### config.mk
export PLATFORM = ihp-sg13g2
export DESIGN_NAME = disp_ctrl
export DESIGN_NICKNAME = d
export VERILOG_FILES = /design/src/rtl/disp_ctrl_pkg.sv /design/src/rtl/disp_fetch_sched.sv /design/src/rtl/disp_ctrl.sv
export SDC_FILE = /design/constraint.sdc
export NUM_CORES = 1
export LEC_CHECK = 0
export BUFFER_PORTS_ARGS = -buffer_cell sg13g2_buf_1
export CAP_MARGIN = 20
export CORE_MARGIN = 24
export CORE_UTILIZATION = 54
export DETAILED_ROUTE_END_ITERATION = 8
export GPL_ROUTABILITY_DRIVEN = 1
export GPL_TIMING_DRIVEN = 0
export PLACE_DENSITY = 0.86
export SLEW_MARGIN = 25
export SYNTH_ARGS = -nofsm -noshare
export SYNTH_HDL_FRONTEND = slang
export SYNTH_SLANG_ARGS = --single-unit
export TNS_END_PERCENT = 5
### constraint.sdc
create_clock -name DCLK -period 3.18 [get_ports DCLK]
set_clock_uncertainty 0.15 [all_clocks]
set_input_delay 0.636 -clock DCLK [delete_from_list [all_inputs] [get_ports DCLK]]
set_output_delay 0.636 -clock DCLK [all_outputs]
set_load 0.02 [all_outputs]
### src/rtl/disp_ctrl_pkg.sv
// rtl/disp_ctrl_pkg.sv - shared resolution codes, active-line table and state encoding for disp_ctrl
package disp_ctrl_pkg;

    localparam int LINE_W = 11;

    localparam logic [1:0] RES_VGA  = 2'b00;
    localparam logic [1:0] RES_SVGA = 2'b01;
    localparam logic [1:0] RES_XGA  = 2'b10;
    localparam logic [1:0] RES_SXGA = 2'b11;

    // Active (fetched) lines per frame, shared with the sync generator timing set.
    localparam logic [LINE_W-1:0] VDO_VGA  = 11'd480;
    localparam logic [LINE_W-1:0] VDO_SVGA = 11'd600;
    localparam logic [LINE_W-1:0] VDO_XGA  = 11'd768;
    localparam logic [LINE_W-1:0] VDO_SXGA = 11'd1024;

    typedef enum logic [3:0] {
        S_OFF   = 4'b0001,
        S_RST   = 4'b0010,
        S_START = 4'b0100,
        S_RUN   = 4'b1000
    } disp_state_e;

    function automatic logic [LINE_W-1:0] vdo_lines(input logic [1:0] resol);
        logic [LINE_W-1:0] v;
        v = VDO_VGA;
        case (resol)
            RES_VGA:  v = VDO_VGA;
            RES_SVGA: v = VDO_SVGA;
            RES_XGA:  v = VDO_XGA;
            RES_SXGA: v = VDO_SXGA;
        endcase
        return v;
    endfunction

endpackage

### src/rtl/disp_fetch_sched.sv
// rtl/disp_fetch_sched.sv - sync edge detection, active-line counter and line-fetch req/ack scheduling
module disp_fetch_sched
    import disp_ctrl_pkg::*;
(
    input  logic              clk_i,
    input  logic              rst_n_i,
    input  logic              run_i,
    input  logic              clr_i,
    input  logic [1:0]        resol_i,
    input  logic              vsync_n_i,
    input  logic              pre_de_i,
    input  logic              ack_i,
    output logic              vs_fall_o,
    output logic              req_o,
    output logic [LINE_W-1:0] line_o,
    output logic              underrun_o
);

    logic              vs_d_q, de_d_q;
    logic              vs_fall_q, vs_rise_q, de_fall_q;
    logic              vs_fall, vs_rise, de_fall;
    logic [LINE_W-1:0] cnt_q, cnt_d;
    logic [LINE_W-1:0] line_q, line_d;
    logic              req_q, req_d;
    logic              under_q, under_d;
    logic              trig;
    logic [LINE_W-1:0] trig_line;
    logic [LINE_W-1:0] last_line;

    assign vs_fall   = vs_d_q & ~vsync_n_i;
    assign vs_rise   = ~vs_d_q & vsync_n_i;
    assign de_fall   = de_d_q & ~pre_de_i;
    assign last_line = vdo_lines(resol_i) - 11'd1;

    // Edge pulses are registered once more so triggers act two clocks after the input edge.
    always_comb begin
        trig      = 1'b0;
        trig_line = '0;
        if (vs_rise_q) begin
            trig      = 1'b1;
            trig_line = '0;
        end else if (de_fall_q && (cnt_q < last_line)) begin
            trig      = 1'b1;
            trig_line = cnt_q + 11'd1;
        end
    end

    always_comb begin
        req_d   = req_q;
        line_d  = line_q;
        cnt_d   = cnt_q;
        under_d = under_q;
        if (clr_i) begin
            under_d = 1'b0;
        end
        if (!run_i) begin
            req_d = 1'b0;
        end else if (trig) begin
            cnt_d = trig_line;
            if (!req_q || ack_i) begin
                req_d  = 1'b1;
                line_d = trig_line;
            end else begin
                under_d = 1'b1;
            end
        end else if (ack_i) begin
            req_d = 1'b0;
        end
    end

    always_ff @(posedge clk_i) begin
        if (!rst_n_i) begin
            vs_d_q    <= 1'b1;
            de_d_q    <= 1'b0;
            vs_fall_q <= 1'b0;
            vs_rise_q <= 1'b0;
            de_fall_q <= 1'b0;
            cnt_q     <= '0;
            line_q    <= '0;
            req_q     <= 1'b0;
            under_q   <= 1'b0;
        end else begin
            vs_d_q    <= vsync_n_i;
            de_d_q    <= pre_de_i;
            vs_fall_q <= vs_fall;
            vs_rise_q <= vs_rise;
            de_fall_q <= de_fall;
            cnt_q     <= cnt_d;
            line_q    <= line_d;
            req_q     <= req_d;
            under_q   <= under_d;
        end
    end

    assign vs_fall_o  = vs_fall_q;
    assign req_o      = req_q;
    assign line_o     = line_q;
    assign underrun_o = under_q;

endmodule

### src/rtl/disp_ctrl.sv
// rtl/disp_ctrl.sv - display sequencing controller: syncgen reset/start, frame-boundary resolution changes
module disp_ctrl
    import disp_ctrl_pkg::*;
#(
    parameter int RST_CYC = 4,
    parameter int FCNT_W  = 16
) (
    input  logic              DCLK,
    input  logic              DRST_X,
    input  logic              DISPON,
    input  logic [1:0]        RESOL_IN,
    input  logic              DSP_VSYNC_X,
    input  logic              DSP_preDE,
    input  logic              FETCH_ACK,
    output logic [1:0]        RESOL,
    output logic              SG_RST,
    output logic              VRSTART,
    output logic              FETCH_REQ,
    output logic [LINE_W-1:0] FETCH_LINE,
    output logic [FCNT_W-1:0] FRAME_CNT,
    output logic              UNDERRUN,
    output logic              BUSY
);

    disp_state_e       state_q, state_d;
    logic [3:0]        rcnt_q, rcnt_d;
    logic [1:0]        resol_q, resol_d;
    logic [FCNT_W-1:0] fcnt_q, fcnt_d;
    logic              sg_rst_q, vrstart_q;
    logic              enter_rst;
    logic              vs_fall;

    always_comb begin
        state_d   = state_q;
        rcnt_d    = rcnt_q;
        resol_d   = resol_q;
        fcnt_d    = fcnt_q;
        enter_rst = 1'b0;
        case (state_q)
            S_OFF: begin
                if (DISPON) begin
                    state_d   = S_RST;
                    enter_rst = 1'b1;
                end
            end
            S_RST: begin
                if (!DISPON) begin
                    state_d = S_OFF;
                end else if (rcnt_q == 4'd0) begin
                    state_d = S_START;
                end else begin
                    rcnt_d = rcnt_q - 4'd1;
                end
            end
            S_START: state_d = S_RUN;
            S_RUN: begin
                // Enable and resolution are only acted on at the frame boundary.
                if (vs_fall) begin
                    fcnt_d = fcnt_q + FCNT_W'(1);
                    if (!DISPON) begin
                        state_d = S_OFF;
                    end else if (RESOL_IN != resol_q) begin
                        state_d   = S_RST;
                        enter_rst = 1'b1;
                    end
                end
            end
            default: state_d = S_OFF;
        endcase
        if (enter_rst) begin
            resol_d = RESOL_IN;
            fcnt_d  = '0;
            rcnt_d  = 4'(RST_CYC - 1);
        end
    end

    // Syncgen controls are registered from the current state and trail it by one clock.
    always_ff @(posedge DCLK) begin
        if (!DRST_X) begin
            state_q   <= S_OFF;
            rcnt_q    <= '0;
            resol_q   <= RES_VGA;
            fcnt_q    <= '0;
            sg_rst_q  <= 1'b1;
            vrstart_q <= 1'b0;
        end else begin
            state_q   <= state_d;
            rcnt_q    <= rcnt_d;
            resol_q   <= resol_d;
            fcnt_q    <= fcnt_d;
            sg_rst_q  <= (state_q == S_OFF) || (state_q == S_RST);
            vrstart_q <= (state_q == S_START);
        end
    end

    disp_fetch_sched u_fetch (
        .clk_i      (DCLK),
        .rst_n_i    (DRST_X),
        .run_i      (state_q == S_RUN),
        .clr_i      (enter_rst),
        .resol_i    (resol_q),
        .vsync_n_i  (DSP_VSYNC_X),
        .pre_de_i   (DSP_preDE),
        .ack_i      (FETCH_ACK),
        .vs_fall_o  (vs_fall),
        .req_o      (FETCH_REQ),
        .line_o     (FETCH_LINE),
        .underrun_o (UNDERRUN)
    );

    assign RESOL     = resol_q;
    assign SG_RST    = sg_rst_q;
    assign VRSTART   = vrstart_q;
    assign FRAME_CNT = fcnt_q;
    assign BUSY      = (state_q != S_OFF);

endmodule

Word-level counts from Yosys, hierarchy flattened
Cells that the tools add are included.

word-level totals
  register bits = 57
  ROM bits = 0
  logic and storage cells = 90
  latch bits = 0
  memories = 0
  RAM bits = 0
  output and inout bits = 34
  input port bits = 8

cells by class
  bitwise logic cells = 8
  add/sub/neg operators = 4
  shift-type cells = 0
  mux-type cells = 28
  multipliers = 0
  order comparisons = 1
  reductions and logical operators = 18
  div/mod/pow operators = 0
  equal/unequal tests = 15

operators with widths
  kind                                                 count
  one-hot mux 11 bit (4 select lines)                  1
  two-way mux 4 bit                                    6
  two-way mux 11 bit                                   2
  adder 16 x 1 -> 16 bit (second input constant)       1
  one-hot mux 4 bit (4 select lines)                   1
  two-way mux 1 bit                                    13
  adder 11 x 1 -> 11 bit (second input constant)       1
  less-than comparator 11 bit                          1
  subtractor 11 x 1 -> 11 bit (second input constant)  1
  AND reduction 3 bit                                  3
  two-way mux 2 bit                                    4
  != test 2 bit (second input constant)                4
  AND reduction 2 bit                                  4
  != test 3 bit (second input constant)                2
  nonzero test 2 bit                                   3
  inverter 1 bit                                       5
  == test 2 bit (second input constant)                2
  == test 4 x 1 -> 1 bit (second input constant)       1
  == test 4 x 2 -> 1 bit (second input constant)       1
  == test 4 x 3 -> 1 bit (second input constant)       1
  == test 4 bit (second input constant)                1
  zero test 4 bit                                      1
  != test 4 x 1 -> 1 bit (second input constant)       1
  AND reduction 4 bit                                  1
  other kinds (10)                                     13

Logic depth before layout (Yosys ltp)
  depth in word-level cells = 9
  depth in mapped cells = 8
  mapped depth without buffers = 7

Modules after synthesis
Synthesis repeated with hierarchy kept, for this count alone.

unflattened totals
  cell total of the unflattened synthesis = 327
  area total of the unflattened synthesis = 5,390.4 µm²

modules (own cells, without submodules)
  module            seq. area each (µm²)  area each (µm²)  cells an instance  times used
  disp_fetch_sched  1,322.7               2,797.6          181                1
  disp_ctrl         1,371.7               2,592.8          146                1

Least setup slack after synthesis
No wires, ideal clock.

  path type = input-to-reg
  start = input port RESOL_IN[1]
  end = register fcnt_q[6], in the netlist FRAME_CNT[6]
  required time = 2,910 ps
  stages on the path = 7
  setup time = 120 ps
  slack = 1,566 ps
  arrival = 1,345 ps
  buffers on the path = 1
  path through = xor2_1 nor2_1 o21ai_1 nand2_1 nand2_2 buf_4 nor2_1

on the way
  longest elaborated chain between the ends = 6

ends and longest elaborated chain
  item                                 RTL line         text
  start, declared                      disp_ctrl.sv:11  input logic [1:0] RESOL_IN,
  != test 2 bit                        disp_ctrl.sv:62  end else if (RESOL_IN != resol_q) begin
  two-way mux 1 bit                    disp_ctrl.sv:62
  two-way mux 1 bit                    disp_ctrl.sv:60  if (!DISPON) begin
  two-way mux 1 bit                    disp_ctrl.sv:58  if (vs_fall) begin
  one-hot mux 1 bit (2 select lines)   disp_ctrl.sv:39  case (state_q)
  OR reduction 2 bit (no source line)  --
  end signal, assigned                 disp_ctrl.sv:90  fcnt_q <= fcnt_d;
  end, declared                        disp_ctrl.sv:28  logic [FCNT_W-1:0] fcnt_q, fcnt_d;

Every way passes these cells.
A chain may end at the register's enable or synchronous reset.

Final worst setup path
  start = register state_q[3]
  end = register fcnt_q[13], in the netlist FRAME_CNT[13]

on the way
  longest elaborated chain between the ends = 3
  elaborated cells between the ends (all ways) = 5
  those cells by class = eq/ne: 2; mux: 1; reduce/logical: 2

ends and longest elaborated chain
  item                                                     RTL line         text
  start, declared                                          disp_ctrl.sv:25  disp_state_e state_q, state_d;
  start signal, assigned                                   disp_ctrl.sv:87  state_q <= state_d;
  == test 4 bit or == test 4 x 1 -> 1 bit (tied branches)  disp_ctrl.sv:39
  one-hot mux 1 bit (2 select lines)                       disp_ctrl.sv:39
  OR reduction 2 bit (no source line)                      --

Parallel ways exist; a longest one is shown, timed or not.

==> reports/metrics.cfg <==
[cts]
ctsHoldBuffers=0
clk_pin_slew_ns=0.05
post-cts-setup-buffers=0
numCtsBuffers=9
htree_levels=3
cts_tree=done
worstSkewPairLatency_ns=0.24
cts.repair.resized=0
cts_sinks=55
cts_max_path_buffers=2
root_buffer=buf_4

[timing]
rsz0062_at_grt=false
fin_setup_tns_ns=0
timing.final.hold_violations=0
layout_min_cycle_time_ns=2.002
setup_viol=0
worst_slew_pin_slew_ns=0.3872
finalCritPeriodShare_pct=62.96
relSlewSlack_pct=84.56
report.final.slew_viol_count=0
drv_fanout=0
fmax_mhz=499.5

[power]
pwr-share-seq_pct=75.4
peakVddDrop_uv=5466
intPower_uw=1065
total_power_uw=1257
comb_power_share_pct=4.7
switching_share_pct=15.31
p_per_area_nw_per_um2=209.2
p_leak_uw=0.2228
power.switching_uw=192.5
pwr-share-clk_pct=19.9

[place]
dp_hpwl_um=7944
place_inst=416
gp_congestion=0.5169
portBuffers=40

[routing]
drt-pass1-iter-count=4
routed_via_density=5.817
drtAntennaViolNets=0
drt_iter0_markers=259
wl_metal3_um=4188
wl_metal2_um=5232
wirelength_um=9936
avgRoutedWirePerCell_um=23.32
routed-wl-metal4_um=515
drc=0
dr_total_vias=2478

[critical_path]
crit_type=reg2reg
startpoint_type=flop
cp_max_fo=8
crit_path_end_kind=flop
cp.arrival_ns=1.97
cp.required_ns=3.15

[global_routing]
grt_usage_pct=6.724
antenna_found_initial=0
grt_pass1_wl_um=16180
overflow=0
grt_max_degree=9
first_global_vias=2459

[logic_synthesis]
ys_seq_area_share_pct=52.48
synth_cells=314
yosys.cell_types.count=34
avgSynthCellArea_um2=16.35
synth_warnings=1
syn_area_um2=5135
ys_ff_latch=55

[final_layout]
n_antenna_cell=0
drive_gt1_share_pct=4.460
synthToLayoutAreaGrowth_pct=17.07
num-nets-final=435
final_cells=426

[run]
maxCapViolations=0

[hold_path]
hold_class=reg2reg

[floorplan]
std_cell_rows=25
io_pins=42
dieArea_um2=21170
die_w_um=145.5
tap_cells=0
start_util_pct=55.76
core_area_um2=9208
dieHeight_um=145.5

[outcome]
run_status=complete, no violations

## area by class of cell
class | count | area (um2)
fillers | 462 | 3197
repair buffers | 48 | 348.4
multi-input cells | 233 | 2268
plain buffers | 9 | 76.20
tie cells | 56 | 406.4
inverters | 15 | 81.65
clock inverters | 1 | 5.443
flip-flops and latches | 55 | 2694
clock buffers | 9 | 130.6
## cells in the final DEF (no fill, tap or decap), drive strengths merged, types with 3 or more instances in the layout
cell	instances
mux2	4
a21oi	22
nand2	28
nor2b	5
inv	16
buf	66
a22oi	6
xnor2	14
or2	3
nor3	14
and2	9
and3	3
a21o	3
tiehi	55
nand4	7
nor2	45
dfrbpq	55
o21ai	20
xor2	14
nand2b	6
nand3	24
## path summary, 6_finish.rpt
kind,from,endpoint,slack (ns),depth (start not counted)
setup / recovery,state_q[3],FRAME_CNT[13],1.18,10
hold reg to reg,u_fetch.de_d_q,u_fetch.de_fall_q,0.11,2
setup reg to reg,state_q[3],FRAME_CNT[13],1.18,10
hold / removal,u_fetch.de_d_q,u_fetch.de_fall_q,0.11,2
## cells by family after synthesis
group                     after synthesis  synth area share (%)
and+or+nand+nor                       149                 25.12
xor gates and xnor gates               28                 7.916
DFF                                    55                 52.48
muxes                                   4                 1.413
buffers and inverters                  24                 3.074
other                                   2                0.2827
AOI/OAI and AO/OA                      52                 9.713
## cells in the mapped netlist
cell,number,share of area (%)
a21o_1,3,0.74
a21oi_1,22,3.9
a221oi_1,1,0.28
a22oi_1,6,1.3
and2_1,9,1.6
and3_1,2,0.49
and3_2,1,0.25
and4_1,2,0.57
buf_1,6,0.85
buf_2,2,0.35
buf_4,1,0.28
dfrbpq_1,55,52
inv_1,15,1.6
mux2_1,4,1.4
nand2_1,27,3.8
nand2_2,1,0.21
nand2b_1,6,1.1
nand3_1,24,4.2
nand4_1,7,1.5
nor2_1,43,6.1
nor2_2,2,0.42
nor2b_1,4,0.71
nor2b_2,1,0.25
nor3_1,14,2.5
nor4_1,1,0.21
nor4_2,1,0.42
o21ai_1,20,3.5
or2_1,2,0.35
or2_2,1,0.21
or4_1,1,0.28
tiehi,1,0.14
tielo,1,0.14
xnor2_1,14,4.0
xor2_1,14,4.0
## registers in the layout (all words and copies together) (netlist names)
name                cells
u_fetch.vs_rise_q       1
u_fetch.req_o           1
u_fetch.line_o         10
u_fetch.de_d_q          1
rcnt_q                  4
RESOL                   2
u_fetch.vs_fall_o       1
u_fetch.underrun_o      1
FRAME_CNT              16
u_fetch.cnt_q          10
u_fetch.vs_d_q          1
state_q                 4
SG_RST                  1
VRSTART                 1
u_fetch.de_fall_q       1
## per-stage QoR
| stage | area [um2] | hold slack (ns) | util [%] | worst slack [ns] |
|---|---|---|---|---|
| floorplan | 5527 | 0.09113 | - | 1.566 |
| detailed placement | 5875 | 0.1023 | 63.80 | 0.9614 |
| global placement | 5817 | 0.1011 | 63.17 | 1.273 |
| global route | 6011 | 0.1187 | 65.28 | 0.9734 |
| CTS | 6011 | 0.1121 | 65.28 | 1.177 |
| finish | 6011 | 0.1139 | 65.28 | 1.178 |
## critical path: stages (launching register included)
cell and delay [ns]:
dfrbpq_1 0.23, nor2b_2 0.16, and2_1 0.19, nand2_1 0.12, o21ai_1 0.17, nand2_1 0.23, nand2_2 0.08, buf_1 0.18
buf_4 0.15, buf_1 0.16, nor2_1 0.07
## power by group through the flow
| stage | clock [uW] | combinational [uW] | sequential [uW] |
|---|---|---|---|
| after floorplan | 0 | 38.0 | 961 |
| after global placement | 0 | 53.9 | 960 |
| after detailed placement | 0 | 57.8 | 961 |
| after CTS | 260 | 57.9 | 947 |
| after global routing | 287 | 66.6 | 947 |
| final | 251 | 58.9 | 948 |
## metal layers
layer   GRT usage [%]  vias up  part of all wire (%)
Metal3          9.665      101                    42
Metal2          17.87     1100                    53
Metal1              -     1277                     -
Metal4         0.3866        0                   5.2
Metal5              0        -                     0
Note: power is estimated with default switching activity, not from simulation.
